`src/rtl/mux_32_8_pkg.sv`:
```
// Shared types and widths for the 32-to-8 serializer.
// Build option MUX_32_8_IDLE_SYM_EN is consumed by mux_32_8.
package mux_32_8_pkg;

    localparam int WORD_W         = 32;
    localparam int BYTE_W         = 8;
    localparam int CNT_W          = 2;
    localparam int BYTES_PER_WORD = WORD_W / BYTE_W;

    localparam logic [CNT_W-1:0] CNT_LAST = CNT_W'(BYTES_PER_WORD - 1);

    typedef enum logic {
        IDLE = 1'b0,
        SEND = 1'b1
    } state_e;

    // Byte 0 is the most significant byte: transmission order is MSB first.
    function automatic logic [BYTE_W-1:0] word_byte(input logic [WORD_W-1:0] w,
                                                    input logic [CNT_W-1:0]  idx);
        logic [BYTE_W-1:0] b;
        case (idx)
            2'd0:    b = w[31:24];
            2'd1:    b = w[23:16];
            2'd2:    b = w[15:8];
            default: b = w[7:0];
        endcase
        return b;
    endfunction

endpackage

```
`src/rtl/mux_32_8_hold_reg.sv`:
```
// One-word holding register with full flag; 1-cycle write, read is combinational.
// A load on the same edge as a take keeps the register full with the new word.
module mux_32_8_hold_reg
    import mux_32_8_pkg::*;
(
    input  logic              clk_4f,
    input  logic              reset,
    input  logic              load_i,
    input  logic              take_i,
    input  logic [WORD_W-1:0] data_i,
    output logic              full_o,
    output logic [WORD_W-1:0] data_o
);

    logic              full_q, full_d;
    logic [WORD_W-1:0] data_q, data_d;

    always_comb begin
        full_d = full_q;
        data_d = data_q;
        if (load_i) begin
            full_d = 1'b1;
            data_d = data_i;
        end else if (take_i) begin
            full_d = 1'b0;
        end
    end

    always_ff @(posedge clk_4f or negedge reset) begin
        if (!reset) begin
            full_q <= 1'b0;
            data_q <= '0;
        end else begin
            full_q <= full_d;
            data_q <= data_d;
        end
    end

    assign full_o = full_q;
    assign data_o = data_q;

endmodule

```
`src/rtl/mux_32_8.sv`:
```
// 32-bit word to 8-bit byte serializer, MSB first; first byte 1 cycle after acceptance.
// ready_in is low while the holding register is full. MUX_32_8_IDLE_SYM_EN drives IDLE_SYM when idle.
module mux_32_8
    import mux_32_8_pkg::*;
#(
    parameter logic [BYTE_W-1:0] IDLE_SYM = 8'hBC
) (
    input  logic              clk_4f,
    input  logic              reset,
    input  logic              valid_in,
    input  logic [WORD_W-1:0] data_in,
    output logic              ready_in,
    output logic              valid_out,
    output logic [BYTE_W-1:0] data_out
);

`ifdef MUX_32_8_IDLE_SYM_EN
    localparam logic [BYTE_W-1:0] IDLE_DAT = IDLE_SYM;
`else
    // The parameter stays in the interface; this build always idles at zero.
    localparam logic [BYTE_W-1:0] IDLE_DAT = IDLE_SYM & 8'h00;
`endif

    state_e            state_q, state_d;
    logic [CNT_W-1:0]  cnt_q, cnt_d;
    logic [WORD_W-1:0] shift_q, shift_d;
    logic [BYTE_W-1:0] dout_q, dout_d;
    logic              vout_q, vout_d;
    logic              rdy_q, rdy_d;

    logic              accept;
    logic              hold_load, hold_take, hold_full;
    logic [WORD_W-1:0] hold_dat;
    logic [CNT_W-1:0]  cnt_nxt;

    assign accept  = valid_in & rdy_q;
    assign cnt_nxt = cnt_q + 1'b1;

    always_comb begin
        state_d   = state_q;
        cnt_d     = cnt_q;
        shift_d   = shift_q;
        dout_d    = dout_q;
        vout_d    = vout_q;
        hold_load = 1'b0;
        hold_take = 1'b0;

        case (state_q)
            IDLE: begin
                if (accept) begin
                    state_d = SEND;
                    shift_d = data_in;
                    cnt_d   = '0;
                    dout_d  = word_byte(data_in, '0);
                    vout_d  = 1'b1;
                end
            end
            SEND: begin
                if (cnt_q != CNT_LAST) begin
                    cnt_d     = cnt_nxt;
                    dout_d    = word_byte(shift_q, cnt_nxt);
                    vout_d    = 1'b1;
                    hold_load = accept;
                end else if (hold_full) begin
                    // Word boundary with a queued word: chain it with no gap.
                    shift_d   = hold_dat;
                    cnt_d     = '0;
                    dout_d    = word_byte(hold_dat, '0);
                    vout_d    = 1'b1;
                    hold_take = 1'b1;
                    hold_load = accept;
                end else if (accept) begin
                    shift_d = data_in;
                    cnt_d   = '0;
                    dout_d  = word_byte(data_in, '0);
                    vout_d  = 1'b1;
                end else begin
                    state_d = IDLE;
                    cnt_d   = '0;
                    dout_d  = IDLE_DAT;
                    vout_d  = 1'b0;
                end
            end
            default: begin
                state_d = IDLE;
                cnt_d   = '0;
                dout_d  = IDLE_DAT;
                vout_d  = 1'b0;
            end
        endcase

        // Ready reflects the holding register's occupancy after this edge.
        rdy_d = ~(hold_load | (hold_full & ~hold_take));
    end

    always_ff @(posedge clk_4f or negedge reset) begin
        if (!reset) begin
            state_q <= IDLE;
            cnt_q   <= '0;
            shift_q <= '0;
            dout_q  <= IDLE_DAT;
            vout_q  <= 1'b0;
            rdy_q   <= 1'b0;
        end else begin
            state_q <= state_d;
            cnt_q   <= cnt_d;
            shift_q <= shift_d;
            dout_q  <= dout_d;
            vout_q  <= vout_d;
            rdy_q   <= rdy_d;
        end
    end

    mux_32_8_hold_reg u_hold (
        .clk_4f (clk_4f),
        .reset  (reset),
        .load_i (hold_load),
        .take_i (hold_take),
        .data_i (data_in),
        .full_o (hold_full),
        .data_o (hold_dat)
    );

    assign ready_in  = rdy_q;
    assign valid_out = vout_q;
    assign data_out  = dout_q;

endmodule

```
`config.mk`:
```
export PLATFORM = ihp-sg13g2
export DESIGN_NAME = mux_32_8
export DESIGN_NICKNAME = d
export VERILOG_FILES = /design/src/rtl/mux_32_8_pkg.sv /design/src/rtl/mux_32_8_hold_reg.sv /design/src/rtl/mux_32_8.sv
export SDC_FILE = /design/constraint.sdc
export NUM_CORES = 1
export LEC_CHECK = 0
export BUFFER_PORTS_ARGS = -buffer_cell sg13g2_buf_2
export CAP_MARGIN = 0
export CORE_ASPECT_RATIO = 1.1
export CORE_MARGIN = 18
export CORE_UTILIZATION = 45
export CTS_CLUSTER_SIZE = 8
export DETAILED_ROUTE_END_ITERATION = 6
export MAX_ROUTING_LAYER = Metal4
export PLACE_DENSITY = 0.75
export RECOVER_POWER = 100
export SYNTH_ARGS = -nofsm -noshare
export SYNTH_HDL_FRONTEND = slang
export SYNTH_SLANG_ARGS = --single-unit
```
`constraint.sdc`:
```
create_clock -name clk_4f -period 2.9 [get_ports clk_4f]
set_clock_uncertainty 0.05 [all_clocks]
set_input_delay 0 -clock clk_4f [delete_from_list [all_inputs] [get_ports clk_4f]]
set_output_delay 0 -clock clk_4f [all_outputs]
set_load 0.005 [all_outputs]
```
==> out/results.tsv, run 1 <==
stage	metric	value	unit
worst_setup_path	worst reg2reg path depth	8	
clock_network	number of clock sinks seen by CTS	70	
cells_and_area	synthesis-to-finish area growth	19.69	%
sta	post-layout min period	1.617	ns
sta	sum of negative setup slack	0	ns
flow_run	number of violations of the max-capacitance limit	0	
drt	First-pass DRT Iterations	4	
die	overall die area	0.02368	mm^2
placed_design	estimated wirelength of the detail-placed design	7.960	mm
worst_setup_path	worst endpoint required time	3.05	ns
clock_network	worst-skew pair later-pin latency	0.33	ns
logic_synthesis	synthesized cell area	0.006249	mm^2
sta	measured slew at the worst slew-check pin	0.3367	ns
clock_network	number of buffers on the longest clock path	2	
clock_network	Num CTS Buffers	17	
sta	relative max-transition margin	0.8657	
cells_and_area	n_diodes	0	
worst_setup_path	nature of the critical path startpoint	flip-flop	
drt	post-DR vias/cell	5.957	
worst_setup_path	startpoint of the lowest-slack register-to-register path	u_hold.full_o	
logic_synthesis	proportion of synthesized chip area in sequential cells	0.5489	
grt	aggregate global-route resource usage	0.08901	
drt	residual antenna-violating net count after detailed routing	0	
pwr	Lkg Pwr	433.8	nW
clock_network	TritonCTS clock tree	done	
die	number of rows in the core area	32	
die	initial core utilization	0.4619	
logic_synthesis	post-synthesis net count	356	
sta	RSZ-0062 raised after global routing	no	
sta	number of max-slew violations in the final report	0	
sta	Fmax achieved	618.5	MHz
clock_network	buffer type at the clock tree root	buf_4	
die	die height	159.6	um
logic_synthesis	average cell area after synthesis	19.47	um^2
cells_and_area	number of nets in the final layout	466	
grt	remaining global-route overflow	0	
drt	post-route DRC violation count	0	
logic_synthesis	Gate Count Post-Synth	321	
clock_network	total number of H-tree levels	4	
drt	total number of vias	2615	
grt	initial antenna violation count	0	
worst_setup_path	end of the worst register-to-register path	shift_q[15]	
status	outcome	finished, violations left	
drt	Routed Wire Length	10.67	mm
die	Ports	45	
grt	number of global-route vias before repair	2872	
placed_design	final weighted congestion in routability-driven placement	0.5791	
grt	first-pass GRT wire length	17.36	mm
cells_and_area	share of final-layout standard cells stronger than drive strength 1	0.1207	
worst_setup_path	setup slack of the worst register-to-register path	1.28	ns
grt	pin count of the biggest net entering global routing	17	
status	violated checks	fanout limit	
clock_network	Post CTS Setup Buffer Count	0	
drt	number of DRC violations after detailed-routing iteration 0	137	
sta	post-route fraction of the period consumed by the critical path	0.5576	
die	core footprint	0.01353	mm^2
logic_synthesis	synth warn	1	
worst_setup_path	data arrival at the endpoint of the critical path	1.77	ns
worst_setup_path	timing endpoint of the critical path	shift_q[15]	
placed_design	DP Worst Slack	1.309	ns
hold_path	cell depth of the worst min-delay path	3	
worst_setup_path	nature of the critical path endpoint	flip-flop	
logic_synthesis	number of synthesized register bits	70	
worst_setup_path	startpoint of the most critical setup path	u_hold.full_o	
sta	crit path setup slack, layout	1.283	ns
sta	Worst Hold Margin	0.1845	ns
sta	number of max-fanout violations in the final report	1	
hold_path	hold crit path type	input pin to flip-flop	
die	die width	148.4	um
die	Tapcells	0	
sta	number of setup violations in the final report	0	
drt	routed length per placed instance	24.30	um
clock_network	count of cells resized by post-cts repair	0	
cells_and_area	filler cell count	717	
placed_design	# port buffers	44	
worst_setup_path	kind of critical path	flip-flop to flip-flop	
worst_setup_path	critical-path maximum fanout	8	
sta	number of failing hold endpoints at the final stage	0	
logic_synthesis	number of different library cells in the post-synthesis netlist	23	
pwr	power density relative to cell area	552.9	mW/mm^2
pwr	Peak VDD IR	0.01551	V
clock_network	number of buffers inserted for hold repair after clock tree synthesis	34	
clock_network	CTS clock-pin slew for the worst setup and hold paths	0.03	ns
[sequential cells by signal, summed over array words and instances, names as in the netlist]
| register | cells |
|---|---|
| state_q | 1 |
| valid_out | 1 |
| ready_in | 1 |
| cnt_q | 2 |
| u_hold.data_o | 32 |
| u_hold.full_o | 1 |
| data_out | 8 |
| shift_q | 24 |
[Yosys cell counts]
library cell / number / area [um^2]
a21o_1: 9 / 114.3
a21oi_1: 62 / 562.5
a22oi_1: 21 / 227.8
and2_1: 18 / 163.3
buf_1: 6 / 43.55
buf_16: 4 / 181.4
buf_2: 8 / 72.58
buf_4: 4 / 58.06
buf_8: 3 / 70.76
dfrbpq_1: 70 / 3429
inv_1: 13 / 70.76
mux2_1: 40 / 725.8
nand2_1: 6 / 43.55
nand2_2: 1 / 10.89
nand2b_1: 5 / 45.36
nand3_1: 2 / 18.14
nand3b_1: 4 / 50.80
nor2_1: 30 / 217.7
nor2_2: 1 / 10.89
nor2b_1: 5 / 45.36
nor2b_2: 1 / 12.70
o21ai_1: 6 / 54.43
or2_1: 2 / 18.14
[where the power goes]
part / switching (W) / internal [W]
Clock: 0.000259 / 0.000425
Combinational: 0.000634 / 0.000636
Sequential: 0.000174 / 0.00201
[routing by layer]
layer | up-vias | track usage | wire length (um)
Metal1 | 1397 | - | -
Metal2 | 1175 | 0.1579 | 5669
Metal3 | 43 | 0.1047 | 4766
Metal4 | 0 | 0 | 231
Metal5 | - | - | 0
[stage by stage]
step / area (um^2) / total power [W] / utilization / std cells
floorplan: 6249 / 0.003234 / - / 321
global placement: 6497 / 0.003394 / 0.4803 / 378
detailed placement: 6497 / 0.003435 / 0.4803 / 378
CTS: 7499 / 0.004166 / 0.5543 / 439
global route: 7479 / 0.004384 / 0.5528 / 439
finish: 7479 / 0.004135 / 0.5528 / 439
[final cells by class]
| type | count | area, um^2 | share of cell area |
|---|---|---|---|
| multi-input cells | 213 | 2322 | 0.3105 |
| flip-flops and latches | 70 | 3429 | 0.4585 |
| inverters | 13 | 70.76 | 0.009461 |
| repair buffers | 116 | 1210 | 0.1618 |
| clock inverters | 10 | 54.43 | 0.007278 |
| clock buffers | 17 | 391.9 | 0.05240 |
[critical path, cell delays in order (launching register included)]
cell      delay (ns)
dfrbpq_1        0.21
buf_1           0.13
nand2_1         0.19
a22oi_1         0.24
buf_1           0.19
buf_1           0.16
buf_1           0.18
nor2_1          0.06
a21oi_1         0.07
[worst min-delay path by stage]
stage	from	endpoint	slack, ns
floorplan	reset	cnt_q[0]	0.05
global route	data_in[13]	u_hold.data_o[13]	0.16
detailed placement	reset	data_out[0]	0.16
CTS	data_in[14]	u_hold.data_o[14]	0.17
finish	data_in[6]	u_hold.data_o[6]	0.18
global placement	data_in[0]	u_hold.data_o[0]	0.15
[layout by cell type, fill, tap and decap left out, types with 4 or more instances in the layout]
master	count
nand2b_1	5
buf_8	16
dlygate4sd3_1	34
nor2_1	30
nand3b_1	4
and2_1	18
nor2b_1	5
buf_1	49
a21oi_1	62
dfrbpq_1	70
o21ai_1	6
a22oi_1	21
buf_2	33
mux2_1	40
a21o_1	9
nand2_1	6
inv_1	23
[logic make-up (layout without fill, tap and decap cells)]
family	after synthesis	count (layout)	synth area share
AO/OA/AOI/OAI	98	98	0.1535
AND/OR/NAND/NOR	75	75	0.1019
flip-flops	70	70	0.5489
multiplexers	40	40	0.1162
buffers and inverters	38	156	0.07957
Note: power is estimated with default switching activity, not from simulation.
==> run 2: changes to the inputs <==
--- a/config.mk
+++ b/config.mk
@@ -13,7 +13,7 @@
 export CTS_CLUSTER_SIZE = 8
 export DETAILED_ROUTE_END_ITERATION = 6
 export MAX_ROUTING_LAYER = Metal4
-export PLACE_DENSITY = 0.75
+export PLACE_DENSITY = 0.78
 export RECOVER_POWER = 100
 export SYNTH_ARGS = -nofsm -noshare
 export SYNTH_HDL_FRONTEND = slang
==> constraint.sdc (replaced) <==
create_clock -name clk_4f -period 1.4 [get_ports clk_4f]
set_clock_uncertainty 0.05 [all_clocks]
set_input_delay 0 -clock clk_4f [delete_from_list [all_inputs] [get_ports clk_4f]]
set_output_delay 0 -clock clk_4f [all_outputs]
set_load 0.005 [all_outputs]
==> run 2 against run 1 <==
  * The flow still finishes with violations (fanout limit)
  * Final cell count grew 1.8%
  * Sequential power grew 110%
  * Design area grew 1.3%
  * Flip-flop and latch count is the same
  * Clock-buffer cell count is the same
  * Core utilization grew 0.70 points
  * First-iteration DRC count grew 34%
  * Register-to-register slack lost 1.2 ns
  * Via count grew 1.4%
  * Maximum frequency grew 27%
  * Critical path depth shrank 3
  * Non-clock buffer count grew 8
==> out/results.tsv, run 2 (same netlist as run 1, synthesis figures left out) <==
stage	metric	value	unit
sta	sum of negative setup slack	0	ns
sta	number of setup violations in the final report	0	
grt	initial antenna violation count	0	
grt	first-pass GRT wire length	17.94	mm
clock_network	number of buffers inserted for hold repair after clock tree synthesis	34	
clock_network	Post CTS Setup Buffer Count	0	
sta	Fmax achieved	787.9	MHz
die	die width	148.4	um
die	core footprint	0.01353	mm^2
cells_and_area	filler cell count	716	
drt	Routed Wire Length	11.02	mm
pwr	power density relative to cell area	1147	mW/mm^2
worst_setup_path	critical-path maximum fanout	8	
die	initial core utilization	0.4619	
worst_setup_path	kind of critical path	flip-flop to flip-flop	
pwr	Lkg Pwr	428.4	nW
sta	relative max-transition margin	0.8730	
drt	First-pass DRT Iterations	4	
drt	post-DR vias/cell	5.933	
die	number of rows in the core area	32	
cells_and_area	most frequent cells in the layout	dfrbpq_1 (70), a21oi_1 (62), buf_1 (54)	
cells_and_area	number of nets in the final layout	474	
worst_setup_path	nature of the critical path startpoint	flip-flop	
cells_and_area	synthesis-to-finish area growth	21.20	%
worst_setup_path	data arrival at the endpoint of the critical path	1.42	ns
worst_setup_path	startpoint of the most critical setup path	state_q	
sta	number of failing hold endpoints at the final stage	0	
worst_setup_path	worst reg2reg path depth	5	
drt	residual antenna-violating net count after detailed routing	0	
grt	remaining global-route overflow	0	
cells_and_area	n_diodes	0	
worst_setup_path	startpoint of the lowest-slack register-to-register path	state_q	
worst_setup_path	setup slack of the worst register-to-register path	0.13	ns
hold_path	hold crit path type	input pin to flip-flop	
cells_and_area	max FFs per register	32	
drt	post-route DRC violation count	0	
sta	number of max-slew violations in the final report	0	
cells_and_area	share of final-layout standard cells stronger than drive strength 1	0.1230	
die	overall die area	0.02368	mm^2
pwr	Peak VDD IR	0.008554	V
cells_and_area	most common library cell in the layout ignoring fill and taps	dfrbpq_1	
clock_network	number of buffers on the longest clock path	2	
placed_design	# port buffers	44	
cells_and_area	share of the core filled with cells	0.5598	
die	Tapcells	0	
die	die height	159.6	um
drt	routed length per placed instance	24.65	um
cells_and_area	cell area after layout	0.007573	mm^2
sta	post-layout min period	1.269	ns
status	outcome	finished, violations left	
sta	Worst Hold Margin	0.1845	ns
worst_setup_path	nature of the critical path endpoint	flip-flop	
die	Ports	45	
grt	number of global-route vias before repair	2873	
placed_design	final weighted congestion in routability-driven placement	0.5828	
worst_setup_path	worst endpoint required time	1.56	ns
clock_network	TritonCTS clock tree	done	
clock_network	Num CTS Buffers	17	
drt	total number of vias	2652	
sta	post-route fraction of the period consumed by the critical path	0.9066	
clock_network	number of clock sinks seen by CTS	70	
grt	aggregate global-route resource usage	0.09291	
sta	measured slew at the worst slew-check pin	0.3184	ns
clock_network	count of cells resized by post-cts repair	0	
drt	number of DRC violations after detailed-routing iteration 0	184	
worst_setup_path	end of the worst register-to-register path	shift_q[23]	
clock_network	total number of H-tree levels	4	
placed_design	instance area at placement	0.006595	mm^2
grt	pin count of the biggest net entering global routing	17	
clock_network	buffer type at the clock tree root	buf_4	
flow_run	number of violations of the max-capacitance limit	0	
worst_setup_path	timing endpoint of the critical path	shift_q[23]	
sta	RSZ-0062 raised after global routing	no	
sta	number of max-fanout violations in the final report	1	
clock_network	CTS clock-pin slew for the worst setup and hold paths	0.03	ns
clock_network	worst-skew pair later-pin latency	0.33	ns
placed_design	estimated wirelength of the detail-placed design	8.563	mm
status	violated checks	fanout limit	
run 2: cell types whose count changed in the layout (fill, tap and decap cells not counted):
cell,delta
buf_1,+5
nand2_2,-1
buf_4,+1
nand2_1,+1
buf_8,+2
run 2: worst min-delay path by stage:
| stage | startpoint | endpoint | slack, ns | depth (start not counted) |
|---|---|---|---|---|
| floorplan | reset | cnt_q[0] | 0.05 | 0 |
| global placement | data_in[16] | u_hold.data_o[16] | 0.15 | 2 |
| detailed placement | data_in[5] | u_hold.data_o[5] | 0.16 | 2 |
| CTS | data_in[19] | u_hold.data_o[19] | 0.16 | 3 |
| global route | data_in[14] | u_hold.data_o[14] | 0.16 | 3 |
| finish | data_in[5] | u_hold.data_o[5] | 0.18 | 3 |
run 2: area by class of cell:
class	count	area, um^2	share of cell area
sequential	70	3429	0.4528
multi-input combinational	213	2319	0.3062
timing repair buffer	124	1308	0.1727
clock buffer	17	391.9	0.05175
inverter	13	70.76	0.009344
clock inverter	10	54.43	0.007187
run 2: worst max-delay path: stages, from the launching register on:
cell and delay, ns:
dfrbpq_1 0.24, and2_1 0.21, nor2_1 0.25, buf_1 0.20, a22oi_1 0.10, a21oi_1 0.09
run 2: power by group:
group / internal (W) / switching (W)
clock network: 0.000881 / 0.000550
logic: 0.00139 / 0.00133
registers: 0.00416 / 0.000380
run 2: stage by stage:
step / total power, W / setup WS, ns / cells
global placement: 0.007116 / 0.1476 / 386
global route: 0.009221 / 0.003230 / 447
finish: 0.008686 / 0.1308 / 447
detailed placement: 0.007262 / 0.1377 / 386
CTS: 0.008766 / 0.1299 / 447
floorplan: 0.006700 / 0.3398 / 321
run 2: layer usage:
layer   part of all wire  GRT usage  routed length [um]
Metal2              0.53     0.1690                5858
Metal4             0.042   0.004206                 467
Metal3              0.43     0.1028                4692
Metal5                 0          -                   0
==> run 3: changes to the inputs <==
--- a/config.mk
+++ b/config.mk
@@ -9,11 +9,11 @@
 export CAP_MARGIN = 0
 export CORE_ASPECT_RATIO = 1.1
 export CORE_MARGIN = 18
-export CORE_UTILIZATION = 45
+export CORE_UTILIZATION = 51
 export CTS_CLUSTER_SIZE = 8
 export DETAILED_ROUTE_END_ITERATION = 6
 export MAX_ROUTING_LAYER = Metal4
-export PLACE_DENSITY = 0.78
+export PLACE_DENSITY = 0.83
 export RECOVER_POWER = 100
 export SYNTH_ARGS = -nofsm -noshare
 export SYNTH_HDL_FRONTEND = slang
==> run 3 against run 2 <==
  * The run still ends with fanout limit unresolved
  * Combinational power barely moved
  * First-iteration DRC count fell by 23%
  * Core utilization rose by 7.5 points
  * Maximum frequency fell by 3.2%
  * Sequential share of layout area barely moved
  * Critical path type unchanged
  * Largest cell class unchanged
  * Highest routed layer unchanged
==> out/results.tsv, run 3 (same netlist as run 1, synthesis figures left out) <==
stage	metric	value	unit
pwr	Lkg Pwr	331.1	nW
grt	first-pass GRT wire length	18.33	mm
die	initial core utilization	0.5242	
grt	aggregate global-route resource usage	0.1033	
sta	number of failing hold endpoints at the final stage	0	
drt	Top Metal Used	Metal4	
die	overall die area	0.02153	mm^2
drt	routed length per placed instance	24.59	um
drt	Metal3 wire length	4.693	mm
sta	number of max-fanout violations in the final report	1	
clock_network	number of buffers on the longest clock path	2	
sta	measured slew at the worst slew-check pin	0.3233	ns
die	die width	141.5	um
clock_network	number of clock sinks seen by CTS	70	
clock_network	CTS clock-pin slew for the worst setup and hold paths	0.03	ns
grt	number of global-route vias before repair	2893	
status	outcome	finished, violations left	
placed_design	final weighted congestion in routability-driven placement	0.5783	
pwr	Peak VDD IR	0.009053	V
clock_network	Num CTS Buffers	17	
placed_design	# port buffers	44	
drt	post-route DRC violation count	0	
die	Ports	45	
cells_and_area	most frequent cells in the layout	dfrbpq_1 (70), a21oi_1 (62), buf_1 (51)	
worst_setup_path	CP peak stage delay	0.27	ns
sta	Fmax achieved	762.7	MHz
die	Tapcells	0	
worst_setup_path	critical path's top delay family	buffers and inverters	
worst_setup_path	cell at the slowest stage of the critical path	dfrbpq_1	
sta	number of max-slew violations in the final report	0	
sta	sum of negative setup slack	0	ns
clock_network	TritonCTS clock tree	done	
sta	RSZ-0062 raised after global routing	no	
drt	total number of vias	2652	
clock_network	total number of H-tree levels	4	
grt	initial antenna violation count	0	
worst_setup_path	critical-path maximum fanout	8	
status	violated checks	fanout limit	
worst_setup_path	nature of the critical path endpoint	flip-flop	
drt	wl on Metal2	6.091	mm
drt	number of DRC violations after detailed-routing iteration 0	142	
cells_and_area	synthesis-to-finish area growth	21.17	%
cells_and_area	most common library cell in the layout ignoring fill and taps	dfrbpq_1	
hold_path	hold crit path type	input pin to flip-flop	
die	core footprint	0.01192	mm^2
cells_and_area	max FFs per register	32	
drt	residual antenna-violating net count after detailed routing	0	
cells_and_area	n_diodes	0	
clock_network	buffer type at the clock tree root	buf_4	
die	number of rows in the core area	30	
drt	post-DR vias/cell	5.933	
sta	post-route fraction of the period consumed by the critical path	0.9366	
worst_setup_path	kind of critical path	flip-flop to flip-flop	
worst_setup_path	worst endpoint required time	1.56	ns
sta	number of setup violations in the final report	0	
cells_and_area	share of final-layout standard cells stronger than drive strength 1	0.1298	
worst_setup_path	most frequent cell on the critical path	buf_1	
placed_design	Inst Count DP	386	
pwr	power density relative to cell area	1144	mW/mm^2
worst_setup_path	buffers and inverters on the worst path	3	
sta	relative max-transition margin	0.8711	
clock_network	worst-skew pair later-pin latency	0.33	ns
drt	First-pass DRT Iterations	4	
placed_design	estimated wirelength of the detail-placed design	8.230	mm
cells_and_area	post-route insts no fill	447	
die	die height	152.1	um
drt	Metal4 WL	207	um
flow_run	number of violations of the max-capacitance limit	0	
sta	post-layout min period	1.311	ns
worst_setup_path	data arrival at the endpoint of the critical path	1.47	ns
worst_setup_path	nature of the critical path startpoint	flip-flop	
grt	remaining global-route overflow	0	
cells_and_area	number of nets in the final layout	474	
drt	Routed Wire Length	10.99	mm
worst_setup_path	cells traversed along the worst timing path	buf_1 -> and2_1 -> buf_1 -> buf_1 -> a22oi_1 -> a21oi_1	
grt	pin count of the biggest net entering global routing	17	
## run 3: repair_timing
| action | in CTS | in global routing |
|---|---|---|
| endpoints found under the hold margin | 71 | 0 |
| gates resized for setup | 0 | 3 |
| hold buffers | 34 | 0 |
| setup endpoints to repair | 0 | 4 |
| setup buffers | 0 | 0 |
## run 3: power by group
part | total, W | switching, W | internal, W
combinational | 0.00269 | 0.00131 | 0.00138
sequential | 0.00454 | 0.000386 | 0.00416
clock | 0.00142 | 0.000543 | 0.000882
## run 3: per-stage QoR
stage | instance area [um^2] | hold WS [ns] | worst slack, ns | utilization | power (W)
detailed placement | 6608 | 0.1521 | 0.1145 | 0.5543 | 0.007230
finish | 7571 | 0.1785 | 0.08880 | 0.6352 | 0.008663
global placement | 6608 | 0.1515 | 0.1657 | 0.5543 | 0.007094
global route | 7571 | 0.1581 | 0.003009 | 0.6352 | 0.009201
CTS | 7610 | 0.1669 | 0.09057 | 0.6384 | 0.008751
floorplan | 6249 | 0.04701 | 0.3398 | - | 0.006700
## run 3: final cells by class
class,instances,area [um^2]
fillers,573,4349
repair buffers,124,1308
flip-flops and latches,70,3429
inverters,13,70.76
clock buffers,17,391.9
clock inverters,10,54.43
multi-input cells,213,2317
## run 3: worst reg2reg max path: cells and delay by family, from the launching register on
family                 cells  stage delay [ns]
AO/OA/AOI/OAI              2             0.22
flip-flops                 1             0.27
buffers and inverters      3             0.52
AND/OR/NAND/NOR            1             0.14
## run 3: final timing paths
| kind | start | end | slack [ns] | cells after the start |
|---|---|---|---|---|
| max reg2reg | state_q | shift_q[9] | 0.09 | 6 |
| max | state_q | shift_q[9] | 0.09 | 6 |
| min | data_in[1] | u_hold.data_o[1] | 0.18 | 3 |
| min in group asynchronous | reset | u_hold.data_o[11] | 0.28 | 2 |
| min reg2reg | data_out[6] | data_out[6] | 0.25 | 2 |
| max in group asynchronous | reset | u_hold.data_o[28] | 0.51 | 4 |
## run 3: per-layer routing
layer / global-route usage / vias up
Metal1: - / 1420
Metal2: 0.1913 / 1190
Metal3: 0.1140 / 42
Metal4: 0.001686 / 0
Metal5: - / -
